<file path="config.mk">
export PLATFORM = asap7
export DESIGN_NAME = i2c_slave_responder
export DESIGN_NICKNAME = d
export VERILOG_FILES = /design/src/rtl/i2c_slave_responder.sv
export SDC_FILE = /design/constraint.sdc
export NUM_CORES = 1
export LEC_CHECK = 0
export BUFFER_PORTS_ARGS = -buffer_cell BUFx4_ASAP7_75t_R
export CAP_MARGIN = 20
export CORE_UTILIZATION = 45
export CORNER = TC
export DETAILED_ROUTE_END_ITERATION = 12
export HOLD_SLACK_MARGIN = 15.0
export PLACE_DENSITY = 0.65
export RECOVER_POWER = 100
export SYNTH_ARGS = -nofsm -noshare
export SYNTH_HDL_FRONTEND = slang
export SYNTH_SLANG_ARGS = --single-unit
</file>
<file path="constraint.sdc">
# times in ps, capacitances in fF
create_clock -name clk_i -period 390 [get_ports clk_i]
set_input_delay 58.5 -clock clk_i [delete_from_list [all_inputs] [get_ports clk_i]]
set_output_delay 58.5 -clock clk_i [all_outputs]
set_load 1 [all_outputs]
</file>
<file path="src/rtl/i2c_slave_responder.sv">
// I2C target responder: fixed 7-bit address, ACKs every write byte, serves read bytes via tx_req/tx_data.
// Optional input glitch filter enabled by defining I2C_RESP_GLITCH_FILTER_EN.
module i2c_slave_responder #(
    parameter logic [6:0] SLAVE_ADDR  = 7'h22,
    parameter int         SYNC_STAGES = 2
) (
    input  logic       clk_i,
    input  logic       rst_i,
    input  logic       scl_i,
    input  logic       sda_i,
    output logic       sda_o,
    output logic [7:0] rx_data_o,
    output logic       rx_valid_o,
    input  logic [7:0] tx_data_i,
    output logic       tx_req_o,
    output logic       start_o,
    output logic       stop_o,
    output logic       busy_o
);

    typedef enum logic [2:0] {
        IDLE,
        ADDR,
        ADDR_ACK,
        RX,
        RX_ACK,
        TX,
        TX_ACK,
        IGNORE
    } state_t;

    logic [SYNC_STAGES-1:0] scl_sync, sda_sync;
    logic                   scl_raw, sda_raw;
    logic                   scl_s, sda_s;
    logic                   scl_q, sda_q;

    // Bus idles high, so the synchronizers reset to 1 to avoid false edges.
    always_ff @(posedge clk_i or posedge rst_i) begin
        if (rst_i) begin
            scl_sync <= '1;
            sda_sync <= '1;
        end else begin
            scl_sync <= {scl_sync[SYNC_STAGES-2:0], scl_i};
            sda_sync <= {sda_sync[SYNC_STAGES-2:0], sda_i};
        end
    end

    assign scl_raw = scl_sync[SYNC_STAGES-1];
    assign sda_raw = sda_sync[SYNC_STAGES-1];

`ifdef I2C_RESP_GLITCH_FILTER_EN
    logic [1:0] scl_hist, sda_hist;
    logic       scl_held, sda_held;

    // Output follows the input only once the current and two previous samples agree.
    assign scl_s = (scl_raw == scl_hist[0] && scl_raw == scl_hist[1]) ? scl_raw : scl_held;
    assign sda_s = (sda_raw == sda_hist[0] && sda_raw == sda_hist[1]) ? sda_raw : sda_held;

    always_ff @(posedge clk_i or posedge rst_i) begin
        if (rst_i) begin
            scl_hist <= 2'b11;
            sda_hist <= 2'b11;
            scl_held <= 1'b1;
            sda_held <= 1'b1;
        end else begin
            scl_hist <= {scl_hist[0], scl_raw};
            sda_hist <= {sda_hist[0], sda_raw};
            scl_held <= scl_s;
            sda_held <= sda_s;
        end
    end
`else
    assign scl_s = scl_raw;
    assign sda_s = sda_raw;
`endif

    always_ff @(posedge clk_i or posedge rst_i) begin
        if (rst_i) begin
            scl_q <= 1'b1;
            sda_q <= 1'b1;
        end else begin
            scl_q <= scl_s;
            sda_q <= sda_s;
        end
    end

    logic scl_rise, scl_fall, start_det, stop_det;
    assign scl_rise  = scl_s & ~scl_q;
    assign scl_fall  = ~scl_s & scl_q;
    assign start_det = scl_s & sda_q & ~sda_s;
    assign stop_det  = scl_s & ~sda_q & sda_s;

    state_t     state_q, state_d;
    logic [2:0] cnt_q, cnt_d;
    logic [7:0] shift_q, shift_d;
    logic [7:0] rx_data_q, rx_data_d;
    logic       sda_q_o, sda_d_o;
    logic       busy_q, busy_d;
    logic       is_read_q, is_read_d;
    logic       ack_on_q, ack_on_d;
    logic       rx_valid_q, rx_valid_d;
    logic       tx_req_q, tx_req_d;
    logic       start_q, start_d;
    logic       stop_q, stop_d;
    logic [7:0] byte_in;

    assign byte_in = {shift_q[6:0], sda_s};

    always_ff @(posedge clk_i or posedge rst_i) begin
        if (rst_i) begin
            state_q    <= IDLE;
            cnt_q      <= 3'd0;
            shift_q    <= 8'h00;
            rx_data_q  <= 8'h00;
            sda_q_o    <= 1'b1;
            busy_q     <= 1'b0;
            is_read_q  <= 1'b0;
            ack_on_q   <= 1'b0;
            rx_valid_q <= 1'b0;
            tx_req_q   <= 1'b0;
            start_q    <= 1'b0;
            stop_q     <= 1'b0;
        end else begin
            state_q    <= state_d;
            cnt_q      <= cnt_d;
            shift_q    <= shift_d;
            rx_data_q  <= rx_data_d;
            sda_q_o    <= sda_d_o;
            busy_q     <= busy_d;
            is_read_q  <= is_read_d;
            ack_on_q   <= ack_on_d;
            rx_valid_q <= rx_valid_d;
            tx_req_q   <= tx_req_d;
            start_q    <= start_d;
            stop_q     <= stop_d;
        end
    end

    // ack_on marks the second half of an ACK slot: driving low (ADDR_ACK/RX_ACK)
    // or a received master ACK awaiting the next data load (TX_ACK).
    always_comb begin
        state_d    = state_q;
        cnt_d      = cnt_q;
        shift_d    = shift_q;
        rx_data_d  = rx_data_q;
        sda_d_o    = sda_q_o;
        busy_d     = busy_q;
        is_read_d  = is_read_q;
        ack_on_d   = ack_on_q;
        rx_valid_d = 1'b0;
        tx_req_d   = 1'b0;
        start_d    = 1'b0;
        stop_d     = 1'b0;

        if (start_det) begin
            state_d  = ADDR;
            cnt_d    = 3'd0;
            shift_d  = 8'h00;
            sda_d_o  = 1'b1;
            ack_on_d = 1'b0;
            start_d  = 1'b1;
        end else if (stop_det) begin
            state_d  = IDLE;
            cnt_d    = 3'd0;
            sda_d_o  = 1'b1;
            busy_d   = 1'b0;
            ack_on_d = 1'b0;
            stop_d   = 1'b1;
        end else begin
            case (state_q)
                ADDR: begin
                    if (scl_rise) begin
                        shift_d = byte_in;
                        cnt_d   = cnt_q + 3'd1;
                        if (cnt_q == 3'd7) begin
                            if (byte_in[7:1] == SLAVE_ADDR) begin
                                state_d   = ADDR_ACK;
                                is_read_d = byte_in[0];
                            end else begin
                                state_d = IGNORE;
                                busy_d  = 1'b0;
                            end
                        end
                    end
                end
                ADDR_ACK: begin
                    if (scl_rise && ack_on_q && is_read_q) begin
                        tx_req_d = 1'b1;
                    end
                    if (scl_fall) begin
                        if (!ack_on_q) begin
                            sda_d_o  = 1'b0;
                            ack_on_d = 1'b1;
                            busy_d   = 1'b1;
                        end else begin
                            ack_on_d = 1'b0;
                            cnt_d    = 3'd0;
                            if (is_read_q) begin
                                state_d = TX;
                                shift_d = tx_data_i;
                                sda_d_o = tx_data_i[7];
                            end else begin
                                state_d = RX;
                                sda_d_o = 1'b1;
                            end
                        end
                    end
                end
                RX: begin
                    if (scl_rise) begin
                        shift_d = byte_in;
                        cnt_d   = cnt_q + 3'd1;
                        if (cnt_q == 3'd7) begin
                            rx_data_d  = byte_in;
                            rx_valid_d = 1'b1;
                            state_d    = RX_ACK;
                        end
                    end
                end
                RX_ACK: begin
                    if (scl_fall) begin
                        if (!ack_on_q) begin
                            sda_d_o  = 1'b0;
                            ack_on_d = 1'b1;
                        end else begin
                            sda_d_o  = 1'b1;
                            ack_on_d = 1'b0;
                            state_d  = RX;
                        end
                    end
                end
                TX: begin
                    if (scl_rise) begin
                        cnt_d = cnt_q + 3'd1;
                    end else if (scl_fall) begin
                        // Counter has wrapped back to 0 once all eight bits were clocked out.
                        if (cnt_q == 3'd0) begin
                            sda_d_o  = 1'b1;
                            ack_on_d = 1'b0;
                            state_d  = TX_ACK;
                        end else begin
                            shift_d = {shift_q[6:0], 1'b0};
                            sda_d_o = shift_q[6];
                        end
                    end
                end
                TX_ACK: begin
                    if (scl_rise && !ack_on_q) begin
                        if (!sda_s) begin
                            tx_req_d = 1'b1;
                            ack_on_d = 1'b1;
                        end else begin
                            state_d = IGNORE;
                        end
                    end else if (scl_fall && ack_on_q) begin
                        ack_on_d = 1'b0;
                        cnt_d    = 3'd0;
                        shift_d  = tx_data_i;
                        sda_d_o  = tx_data_i[7];
                        state_d  = TX;
                    end
                end
                IDLE, IGNORE: begin
                    sda_d_o = 1'b1;
                end
                default: begin
                    state_d = IDLE;
                    sda_d_o = 1'b1;
                end
            endcase
        end
    end

    assign sda_o      = sda_q_o;
    assign rx_data_o  = rx_data_q;
    assign rx_valid_o = rx_valid_q;
    assign tx_req_o   = tx_req_q;
    assign start_o    = start_q;
    assign stop_o     = stop_q;
    assign busy_o     = busy_q;

endmodule
</file>
==> After elaboration in Yosys (flattened, before gate mapping) <==
Cells that the tools add are included.
{ "op_classes": {"mux": 84, "addsub": 1, "reduce_logical": 25, "eq_ne": 42, "n_bitwise": 12} }
{ "op_table": {"columns": ["op", "count"], "rows": [
  ["$mux 7", 11],
  ["$mux 3", 25],
  ["$ne 4x4->1 const B", 13],
  ["$mux 1", 41],
  ["$ne 3x3->1 const B", 13],
  ["$pmux 7 s4", 1],
  ["$reduce_and 7->1", 3],
  ["$pmux 3 s6", 1],
  ["$eq 3x3->1 const B", 5],
  ["$ne 5x5->1 const B", 3],
  ["$reduce_bool 5->1", 3],
  ["$reduce_and 14->1", 1],
  ["$reduce_and 6->1", 2],
  ["$reduce_and 11->1", 1],
  ["$pmux 3 s3", 1],
  ["$ne 4x1->1 const B", 2],
  ["$reduce_bool 8->1", 1],
  ["$eq 7x6->1 const B", 1],
  ["$reduce_bool 7->1", 1],
  ["$and 1x1->1", 6],
  ["$eq 3x2->1 const B", 2],
  ["$logic_not 3->1", 2],
  ["$not 1->1", 6],
  ["$reduce_or 2->1", 3],
  ["12 further kinds", 16]
]} }
{ "word_totals": {"register_bits": 35, "output_inout_bits": 14, "word_cells": 180, "input_bits": 12} }

==> Longest topological paths before layout <==
Gate-level depths: netlist of run 1.
{ "logic_depth": {"ltp_word": 8, "ltp_mapped": 8} }

==> Worst setup path after synthesis of run 1 <==
No wires, ideal clock.
{ "synth_path": {"path_type": "register to register", "startpoint": "reg state_q[1]", "endpoint": "reg state_q[2]", "synth_period_minus_slack_ps": 310.0, "stages_incl_launch_ff": 8, "path_buffers": 1, "t_arrival_ps": 284.3, "required_time_ps": 364.3, "setup_slack_ps": 80.0, "path_cell_list": "DFFASRHQNx1 -> BUFx6f -> XNOR2x2 -> NOR3x1 -> AO32x1 -> AO221x1 -> OR5x1 -> OAI21x1"} }
{ "synth_between": {"elab_chain_len": 4} }
{ "synth_lines": {"columns": ["element", "line", "text"], "rows": [
  ["from (decl)", "93", "state_t state_q, state_d;"],
  ["from (signal assigned)", "124", "state_q <= state_d;"],
  ["$eq 3x3->1, or another cell as far along", "170", "case (state_q)"],
  ["$pmux 3 s6", "170", null],
  ["$mux 3", "162", "end else if (stop_det) begin"],
  ["$mux 3", "155", "if (start_det) begin"]
]} }
Parallel ways exist; a longest one is shown, timed or not.
A chain may end at the register's enable or synchronous reset.

==> Final worst setup path of run 1 <==
{ "layout_path": {"startpoint": "reg state_q[2]", "endpoint": "reg shift_q[0]"} }
{ "layout_between": {"elab_chain_len": 5} }
{ "layout_lines": {"columns": ["element", "line", "text"], "rows": [
  ["$eq 3x2->1 / $eq 3x1->1 (equally long branches)", "170", null],
  ["$reduce_or 2->1 (no line)", null, null],
  ["$pmux 7 s4", "170", null],
  ["$mux 7", "162", null],
  ["$mux 7", "155", null],
  ["to (signal assigned)", "126", "shift_q <= shift_d;"],
  ["to (decl)", "95", "logic [7:0] shift_q, shift_d;"]
]} }
Parallel ways exist; a longest one is shown, timed or not. The select of a mux whose other input is x is not followed.

==> impl_metrics.csv, run 1 <==
group,metric,value,unit
floorplanning,fp.dieArea,109,um2
yosys,async_reset_ff_share,100,%
flow_run,max_cap_viol_count,0,
setup_path,cp-start-kind,"register",
layout,fin_cells,358,
power,p_switching,0.229,mW
timing,hold_violations,0,
cts,path_clk_slew,36,ps
placement,place_inst,348,
detailed_routing,via_per_inst,6.54,
floorplanning,row_count,30,
timing,fin_crit,363,ps
detailed_routing,m2Wirelength,252,um
detailed_routing,wirelength,609,um
timing,tns,0,ps
grt,grt_pass1_wl,1020,um
yosys,synth-seq-area-share,41.3,%
grt,grt_pass1_vias,2108,
floorplanning,io-pin-count,26,
yosys,syn_area,32.1,um2
power,p_leak,26.4,nW
setup_path,path_buf_inv,2,
power,powerDensity,13200,mW/mm2
grt,gr-total-overflow,0,
placement,dp_hpwl,461,um
cts,h-tree-depth,2,
power,switching_share,46.1,%
cts,cts_setup_buffers,0,
cts,cts_tree,"done",
yosys,syn_avg_cell_area,0.137,um2
detailed_routing,vias,2341,
hold_path,hp-class,"primary input to register",
detailed_routing,m3WireLength,290,um
setup_path,path_max_fanout,19,
setup_path,crit_chain,"BUFx2 > INVx1 > AND2x2 > OA211x2 > OR3x1 > NAND2x1 > AO21x1",
timing,max_slew_margin,47.8,%
yosys,synth-main-ff-cell,"DFFASRHQNx1",
power,p_total,0.497,mW
power,pwr-share-comb,60.6,%
timing,finalMaxSlewViolations,0,
layout,drive_gt1_share,29.2,%
placement,place.gp.congestion,0.554,
detailed_routing,wl_per_cell,1.70,um
timing,finalSetupViolations,0,
layout,antenna_cells,0,
layout,syn_to_final_growth,17.8,%
setup_path,critPathRequiredTime,427,ps
timing,fin_hold_ws,22.8,ps
setup_path,worst_path_largest_cell_delay,61,ps
cts,numClockSinks,35,
floorplanning,floorplan.initialDensity,47.3,%
setup_path,critPathArrivalTime,400,ps
power,clock_power_share,12.7,%
floorplanning,die_w,10.4,um
detailed_routing,first_pass_iters,3,
power,internal-power,0.268,mW
yosys,synth.distinct_cells,36,
outcome,status,"complete, no violations",
detailed_routing,ant_nets,0,
yosys,synth-warning-count,1,
detailed_routing,remaining_drc_errors,0,
setup_path,critPathKind,"register to register",
detailed_routing,drt_iter0_drc,40,
power,power_frac_seq,26.7,%
yosys,synth_seq_cells,35,
timing,rsz0062_at_grt,"false",
power,ir_drop,3.38,mV
floorplanning,die_h,10.4,um
timing,skew,4.85,ps
layout,final_cell_mix,"DFFASRHQNx1 (35), TIEHIx1 (35), INVx1 (34), BUFx4 (25), OA21x2 (23)",
timing,max_freq,2.75,GHz
setup_path,endpoint_kind,"register",
timing,worstMarginPinSlew,167,ps
grt,grt_max_degree,22,
placement,portBuffers,25,
cts,root_buffer,"BUFx2",
setup_path,cp_slowest_cell,"DFFASRHQNx1",
timing,final.period_utilization,93.1,%
setup_path,crit_family,"simple AND/OR/NAND/NOR gates",
cts,clk_latency,54,ps
detailed_routing,route.m4.wl,51,um
grt,track_usage,7.17,%
yosys,syn_inst,235,
floorplanning,fp.coreArea,67.8,um2
cts,clockBufferDepth,2,
cts,cts_buffers,5,
layout,fin_nets,309,
-- cells in the mapped netlist, types with 6 or more instances --
master | number | area [um2]
AND3x1 | 10 | 0.875
NOR2x1 | 7 | 0.612
OR3x1 | 8 | 0.700
OA21x2 | 23 | 2.35
INVx1 | 32 | 1.40
AND2x2 | 6 | 0.525
OA211x2 | 7 | 0.816
AOI21x1 | 7 | 0.816
OAI22x1 | 6 | 0.875
DFFASRHQNx1 | 35 | 13.3
NAND2x1 | 21 | 1.84
BUFx2 | 7 | 0.510
AO21x1 | 11 | 0.962
-- final cells by class --
class / count / area [um2]
Clock buffer: 6 / 0.539
Clock inverter: 2 / 0.190
Fill cell: 419 / 30.0
Inverter: 37 / 1.66
Multi-Input combinational cell: 149 / 15.6
Sequential cell: 35 / 13.3
Tap cell: 60 / 1.75
Tie cell: 35 / 1.53
Timing Repair Buffer: 34 / 3.24
-- routing by layer --
layer	part of all wire (%)	global-route usage, %	vias up
M7	0	0	-
M6	0	0	0
M5	2.3	1.95	0
M4	8.4	2.57	21
M3	48	13.2	132
M2	41	17.5	1290
M1	-	-	898
-- cell families after synthesis --
| kind of cell | count (synthesis) | synth area share (%) |
|---|---|---|
| xor+xnor | 2 | 1.04 |
| buf+inv | 50 | 9.50 |
| other cells | 1 | 0.136 |
| simple gates | 77 | 23.0 |
| flops | 35 | 41.3 |
| compound gates | 70 | 24.9 |
-- metrics by stage --
| stage | utilization [%] | setup slack [ps] | area (um2) |
|---|---|---|---|
| floorplan | - | 80.1 | 33.6 |
| global placement | 54.8 | 45.2 | 37.2 |
| detailed placement | 54.8 | 45.6 | 37.2 |
| CTS | 56.1 | 37.7 | 38.0 |
| global route | 55.7 | 15.5 | 37.8 |
| finish | 55.7 | 26.9 | 37.8 |
-- path summary, 6_finish.rpt --
path | start | end | slack, ps | depth (start not counted)
setup / recovery | state_q[2]$_DFFE_PP0P_ | shift_q[0]$_DFFE_PP0P_ | 27 | 7
hold / removal | sda_i | sda_sync[0]$_DFF_PP1_ | 23 | 2
setup reg to reg | state_q[2]$_DFFE_PP0P_ | shift_q[0]$_DFFE_PP0P_ | 27 | 7
hold reg to reg | sda_sync[0]$_DFF_PP1_ | sda_sync[1]$_DFF_PP1_ | 45 | 1
max in group asynchronous | rst_i | ack_on_q$_DFFE_PP0P_ | 247 | 3
min in group asynchronous | rst_i | rx_data_o[2]$_DFFE_PP0P_ | 42 | 2
-- power groups by stage --
stage / Clock, mW / Sequential, mW / Combinational (mW)
after floorplan: 0 / 0.130 / 0.285
after global placement: 0 / 0.136 / 0.303
after detailed placement: 0 / 0.136 / 0.304
after CTS: 0.0648 / 0.133 / 0.305
after global routing: 0.0675 / 0.135 / 0.317
final: 0.0630 / 0.133 / 0.301
-- state kept, by name, indices dropped and copies added (netlist names) --
register    count
stop_o          1
ack_on_q        1
start_o         1
sda_q           1
sda_sync        2
state_q         3
sda_o           1
tx_req_o        1
scl_q           1
shift_q         7
busy_o          1
is_read_q       1
scl_sync        2
rx_valid_o      1
cnt_q           3
rx_data_o       8
-- timing repair --
action	CTS	global route
gates resized for setup	0	0
setup endpoints to repair	0	0
hold buffers	2	0
hold endpoints to repair	2	0
Note: power is estimated with default switching activity, not from simulation.
==> run 2, diff against run 1 <==
- clock period: 390 -> 370 ps (I/O delays scaled with it)
==> run 2 against run 1 <==
Net effect:
- clock power shrank 13%
- first-iteration DRC count up 93%
- final cell count is 1.1% higher
- count of clock-buffer cells in the layout down 1
- core utilization up 0.43 points
- worst setup slack improved by 1.4 ps
- largest cell class unchanged
- largest power group unchanged
==> impl_metrics.csv, run 2 (synthesis gave the netlist of run 1 again) <==
group,metric,value,unit
timing,max_slew_margin,55.1,%
cts,cts_buffers,5,
floorplanning,die_w,10.4,um
grt,grt_pass1_wl,1010,um
setup_path,worst_path_largest_cell_delay,109,ps
cts,path_clk_slew,34,ps
detailed_routing,drt_iter0_drc,77,
setup_path,cp_slowest_cell,"DFFASRHQNx1",
placement,portBuffers,25,
layout,fin_nets,314,
cts,h-tree-depth,2,
flow_run,max_cap_viol_count,0,
setup_path,endpoint_kind,"register",
floorplanning,row_count,30,
power,p_total,0.522,mW
power,p_switching,0.243,mW
layout,multiInputGateArea,15.7,um2
power,pwr-share-comb,61.3,%
layout,drive_gt1_share,30.5,%
hold_path,holdCritStartpoint,"sda_i",
power,internal-power,0.279,mW
hold_path,hp-class,"primary input to register",
timing,finalSetupViolations,0,
detailed_routing,ant_nets,0,
layout,regArea,13.3,um2
detailed_routing,first_pass_iters,3,
power,power_frac_seq,28.2,%
cts,cts_tree,"done",
setup_path,r2r-start,"state_q[2]$_DFFE_PP0P_",
placement,dpl_cell_area,37.6,um2
grt,gr-total-overflow,0,
timing,skew,4.86,ps
timing,finalMaxSlewViolations,0,
timing,tns,0,ps
layout,final_cell_mix,"DFFASRHQNx1 (35), TIEHIx1 (35), INVx1 (34), BUFx4 (25), OA21x2 (23)",
cts,cts_setup_buffers,0,
setup_path,critPathArrivalTime,378,ps
timing,final.period_utilization,92.4,%
setup_path,r2r-end,"shift_q[0]$_DFFE_PP0P_",
setup_path,cp-start-kind,"register",
setup_path,path_max_fanout,10,
timing,worstMarginPinSlew,144,ps
timing,hold_violations,0,
power,p_leak,26.7,nW
setup_path,critPathKind,"register to register",
layout,final_area,38.1,um2
floorplanning,fp.coreArea,67.8,um2
detailed_routing,via_per_inst,6.66,
timing,worst_slack,28.3,ps
detailed_routing,remaining_drc_errors,0,
layout,syn_to_final_growth,18.7,%
placement,place_ws,39.0,ps
layout,fillers,404,
setup_path,crit_chain,"NOR2x2 > AND5x1 > OR4x1 > OR3x1 > NAND2x1 > AO21x1",
grt,track_usage,7.16,%
timing,max_freq,2.93,GHz
timing,fin_crit,342,ps
layout,fin_cells,362,
setup_path,critPathRequiredTime,407,ps
hold_path,min_to,"sda_sync[0]$_DFF_PP1_",
power,clock_power_share,10.5,%
floorplanning,io-pin-count,26,
detailed_routing,vias,2410,
floorplanning,die_h,10.4,um
grt,grt_max_degree,22,
cts,post_cts_resize_count,0,
power,ir_drop,2.80,mV
placement,place_inst,353,
placement,dp_hpwl,481,um
placement,place.gp.congestion,0.554,
cts,clockBufferDepth,2,
outcome,status,"complete, no violations",
grt,grt_pass1_vias,2129,
setup_path,worstRegToRegCells,6,
detailed_routing,wirelength,628,um
setup_path,rrSetupSlack,28,ps
cts,clk_latency,53,ps
timing,rsz0062_at_grt,"false",
layout,largest_reg_flops,8,
power,switching_share,46.5,%
power,powerDensity,13700,mW/mm2
layout,antenna_cells,0,
cts,root_buffer,"BUFx2",
hold_path,holdPathStages,2,
floorplanning,floorplan.initialDensity,47.3,%
cts,numClockSinks,35,
detailed_routing,wl_per_cell,1.73,um
floorplanning,fp.dieArea,109,um2
==> run 2: final cells by class <==
class	instances	area share, %
clock buffers	5	0.957
well taps	60	4.59
inverters	37	4.36
clock inverters	2	0.421
repair buffers	39	9.65
tie cells	35	4.02
flip-flops and latches	35	34.8
multi-input cells	149	41.2
==> run 2: through the flow <==
step | hold slack [ps] | util [%]
after floorplan | 45.1 | -
after global placement | 47.0 | 55.5
after detailed placement | 49.0 | 55.5
after CTS | 19.6 | 56.5
after global routing | 17.0 | 56.2
final | 20.8 | 56.2
==> run 2: layer usage <==
| metal | GRT usage (%) | vias up | part of all wire, % | wire [um] |
|---|---|---|---|---|
| M1 | - | 907 | - | - |
| M2 | 16.7 | 1329 | 39 | 245 |
| M3 | 14.1 | 151 | 49 | 308 |
| M4 | 2.24 | 23 | 9.1 | 57 |
| M5 | 1.99 | 0 | 2.5 | 16 |
| M6 | 0 | 0 | 0 | 0 |
| M7 | 0 | - | 0 | 0 |
==> run 2: worst max path at each step <==
stage | start | to | cells past startpoint
3_5_place_dp | state_q[2]$_DFFE_PP0P_ | state_q[2]$_DFFE_PP0P_ | 6
2_1_floorplan | state_q[1]$_DFFE_PP0P_ | state_q[2]$_DFFE_PP0P_ | 7
5_1_grt | state_q[2]$_DFFE_PP0P_ | shift_q[0]$_DFFE_PP0P_ | 6
3_3_place_gp | state_q[2]$_DFFE_PP0P_ | state_q[2]$_DFFE_PP0P_ | 6
6_report | state_q[2]$_DFFE_PP0P_ | shift_q[0]$_DFFE_PP0P_ | 6
4_1_cts | state_q[2]$_DFFE_PP0P_ | state_q[2]$_DFFE_PP0P_ | 6
==> run 2: power by group through the flow <==
stage                     clock [mW]  sequential (mW)  combinational [mW]
after floorplan                    0            0.137               0.301
after global placement             0            0.150               0.320
after detailed placement           0            0.150               0.320
after CTS                     0.0563            0.147               0.321
after global routing          0.0585            0.149               0.334
final                         0.0548            0.147               0.320
==> run 2: worst max-delay path: cells and delay by family, from the launching register on <==
kind | cells | cell delay (ps)
AO/OA/AOI/OAI | 1 | 28
AND/OR/NAND/NOR | 5 | 186
flip-flops | 1 | 109
==> run 2: timing repair <==
action,in CTS,in global routing
hold endpoints to repair,2,0
endpoints found under the setup margin,0,0
hold buffers,2,0
==> run 3, diff against run 2 <==
- CORE_UTILIZATION: 45 -> 50
- PLACE_DENSITY: 0.65 -> 0.71
==> run 3 against run 2 <==
Net effect:
- total power fell by 0.16%
- clock skew is essentially flat
- worst setup slack got worse by 3.2 ps
- hold slack better by 0.65 ps
- final area is 0.19% lower
- die area fell by 8.1%
- register-to-register slack worse by 3 ps
- wire length is 1.8% lower
- via count down 1.3%
- sequential power is 7% lower
- largest power group unchanged
==> impl_metrics.csv, run 3 (synthesis gave the netlist of run 1 again) <==
group,metric,value,unit
cts,cts_buffers,5,
floorplanning,fp.dieArea,100,um2
detailed_routing,wl_per_cell,1.71,um
layout,fin_cells,360,
timing,fin_crit,345,ps
detailed_routing,m2Wirelength,239,um
timing,rsz0062_at_grt,"false",
setup_path,critPathArrivalTime,383,ps
timing,finalSetupViolations,0,
detailed_routing,drt_iter0_drc,60,
detailed_routing,vias,2378,
grt,track_usage,7.84,%
cts,clk_latency,53,ps
placement,place_ws,41.8,ps
cts,path_clk_slew,33,ps
layout,drive_gt1_share,30.1,%
cts,root_buffer,"BUFx2",
outcome,status,"complete, no violations",
layout,largest_reg_flops,8,
layout,regArea,13.3,um2
placement,place.gp.congestion,0.570,
timing,finalMaxSlewViolations,0,
detailed_routing,m3WireLength,299,um
detailed_routing,remaining_drc_errors,0,
timing,worst_slack,25.1,ps
timing,skew,4.83,ps
power,p_leak,26.7,nW
flow_run,max_cap_viol_count,0,
setup_path,critPathKind,"register to register",
timing,fin_hold_ws,21.4,ps
placement,dpl_cell_area,37.5,um2
grt,grt_pass1_vias,2144,
layout,final_cell_mix,"INVx1 (35), DFFASRHQNx1 (35), TIEHIx1 (35), BUFx4 (25), OA21x2 (23)",
grt,gr-total-overflow,0,
detailed_routing,ant_nets,0,
setup_path,endpoint_kind,"register",
cts,clockBufferDepth,2,
timing,max_freq,2.90,GHz
layout,antenna_cells,0,
detailed_routing,first_pass_iters,3,
detailed_routing,wirelength,617,um
detailed_routing,route.m4.wl,62,um
grt,grt_pass1_wl,996,um
setup_path,cp-start-kind,"register",
timing,final.period_utilization,93.2,%
timing,tns,0,ps
power,p_total,0.521,mW
floorplanning,io-pin-count,26,
cts,numClockSinks,35,
layout,final_area,38.0,um2
timing,hold_violations,0,
timing,worstMarginPinSlew,161,ps
hold_path,hp-class,"primary input to register",
floorplanning,fp.coreArea,62.2,um2
power,powerDensity,13700,mW/mm2
layout,syn_to_final_growth,18.4,%
timing,max_slew_margin,49.7,%
floorplanning,row_count,29,
floorplanning,floorplan.initialDensity,51.6,%
grt,grt_max_degree,22,
setup_path,path_max_fanout,11,
setup_path,rrSetupSlack,25,ps
setup_path,critPathRequiredTime,408,ps
layout,final_core_util,61.2,%
floorplanning,die_h,10.0,um
layout,multiInputGateArea,15.7,um2
floorplanning,die_w,10.0,um
layout,fillers,380,
power,ir_drop,3.09,mV
detailed_routing,via_per_inst,6.61,
placement,dp_hpwl,466,um
cts,post_cts_resize_count,0,
cts,h-tree-depth,2,
layout,fin_nets,314,
placement,place_inst,351,
cts,cts_tree,"done",
placement,portBuffers,25,
run 3: worst max-delay path, stage by stage, from the launching register on:
cell and delay [ps]:
DFFASRHQNx1 80, OR5x1 67, OR5x1 89, INVx1 56, OA21x2 34
run 3: repair_timing:
| item | in CTS | in global routing |
|---|---|---|
| setup buffers | 0 | 0 |
| hold buffers | 2 | 0 |
| endpoints found under the hold margin | 2 | 0 |
run 3: report_power, final:
group          switching, mW  internal (mW)
Combinational          0.181          0.148
Sequential            0.0237          0.114
Clock                 0.0386         0.0162
run 3: area by class of cell:
class	count	share of cell area, %
Timing Repair Buffer	39	9.67
Clock buffer	5	0.959
Sequential cell	35	34.9
Tie cell	35	4.03
Inverter	37	4.33
Clock inverter	2	0.422
Multi-Input combinational cell	149	41.2
Tap cell	58	4.45
run 3: path summary, 6_finish.rpt:
| check | from | end | cells after the start |
|---|---|---|---|
| min in group asynchronous | rst_i | shift_q[4]$_DFFE_PP0P_ | 2 |
| worst max register to register | scl_sync[1]$_DFF_PP1_ | rx_data_o[4]$_DFFE_PP0P_ | 4 |
| worst min-delay path | sda_i | sda_sync[0]$_DFF_PP1_ | 2 |
| worst max-delay path | scl_sync[1]$_DFF_PP1_ | rx_data_o[4]$_DFFE_PP0P_ | 4 |
| worst min register to register | scl_sync[0]$_DFF_PP1_ | scl_sync[1]$_DFF_PP1_ | 1 |
| max in group asynchronous | rst_i | state_q[1]$_DFFE_PP0P_ | 3 |
run 3: routing by layer:
| metal | track usage, % | part of all wire (%) | up-vias |
|---|---|---|---|
| M6 | 0 | 0 | 0 |
| M4 | 2.37 | 10 | 22 |
| M2 | 18.1 | 39 | 1299 |
| M5 | 2.26 | 2.6 | 0 |
| M1 | - | - | 907 |
| M3 | 15.5 | 48 | 150 |
| M7 | 0 | 0 | - |
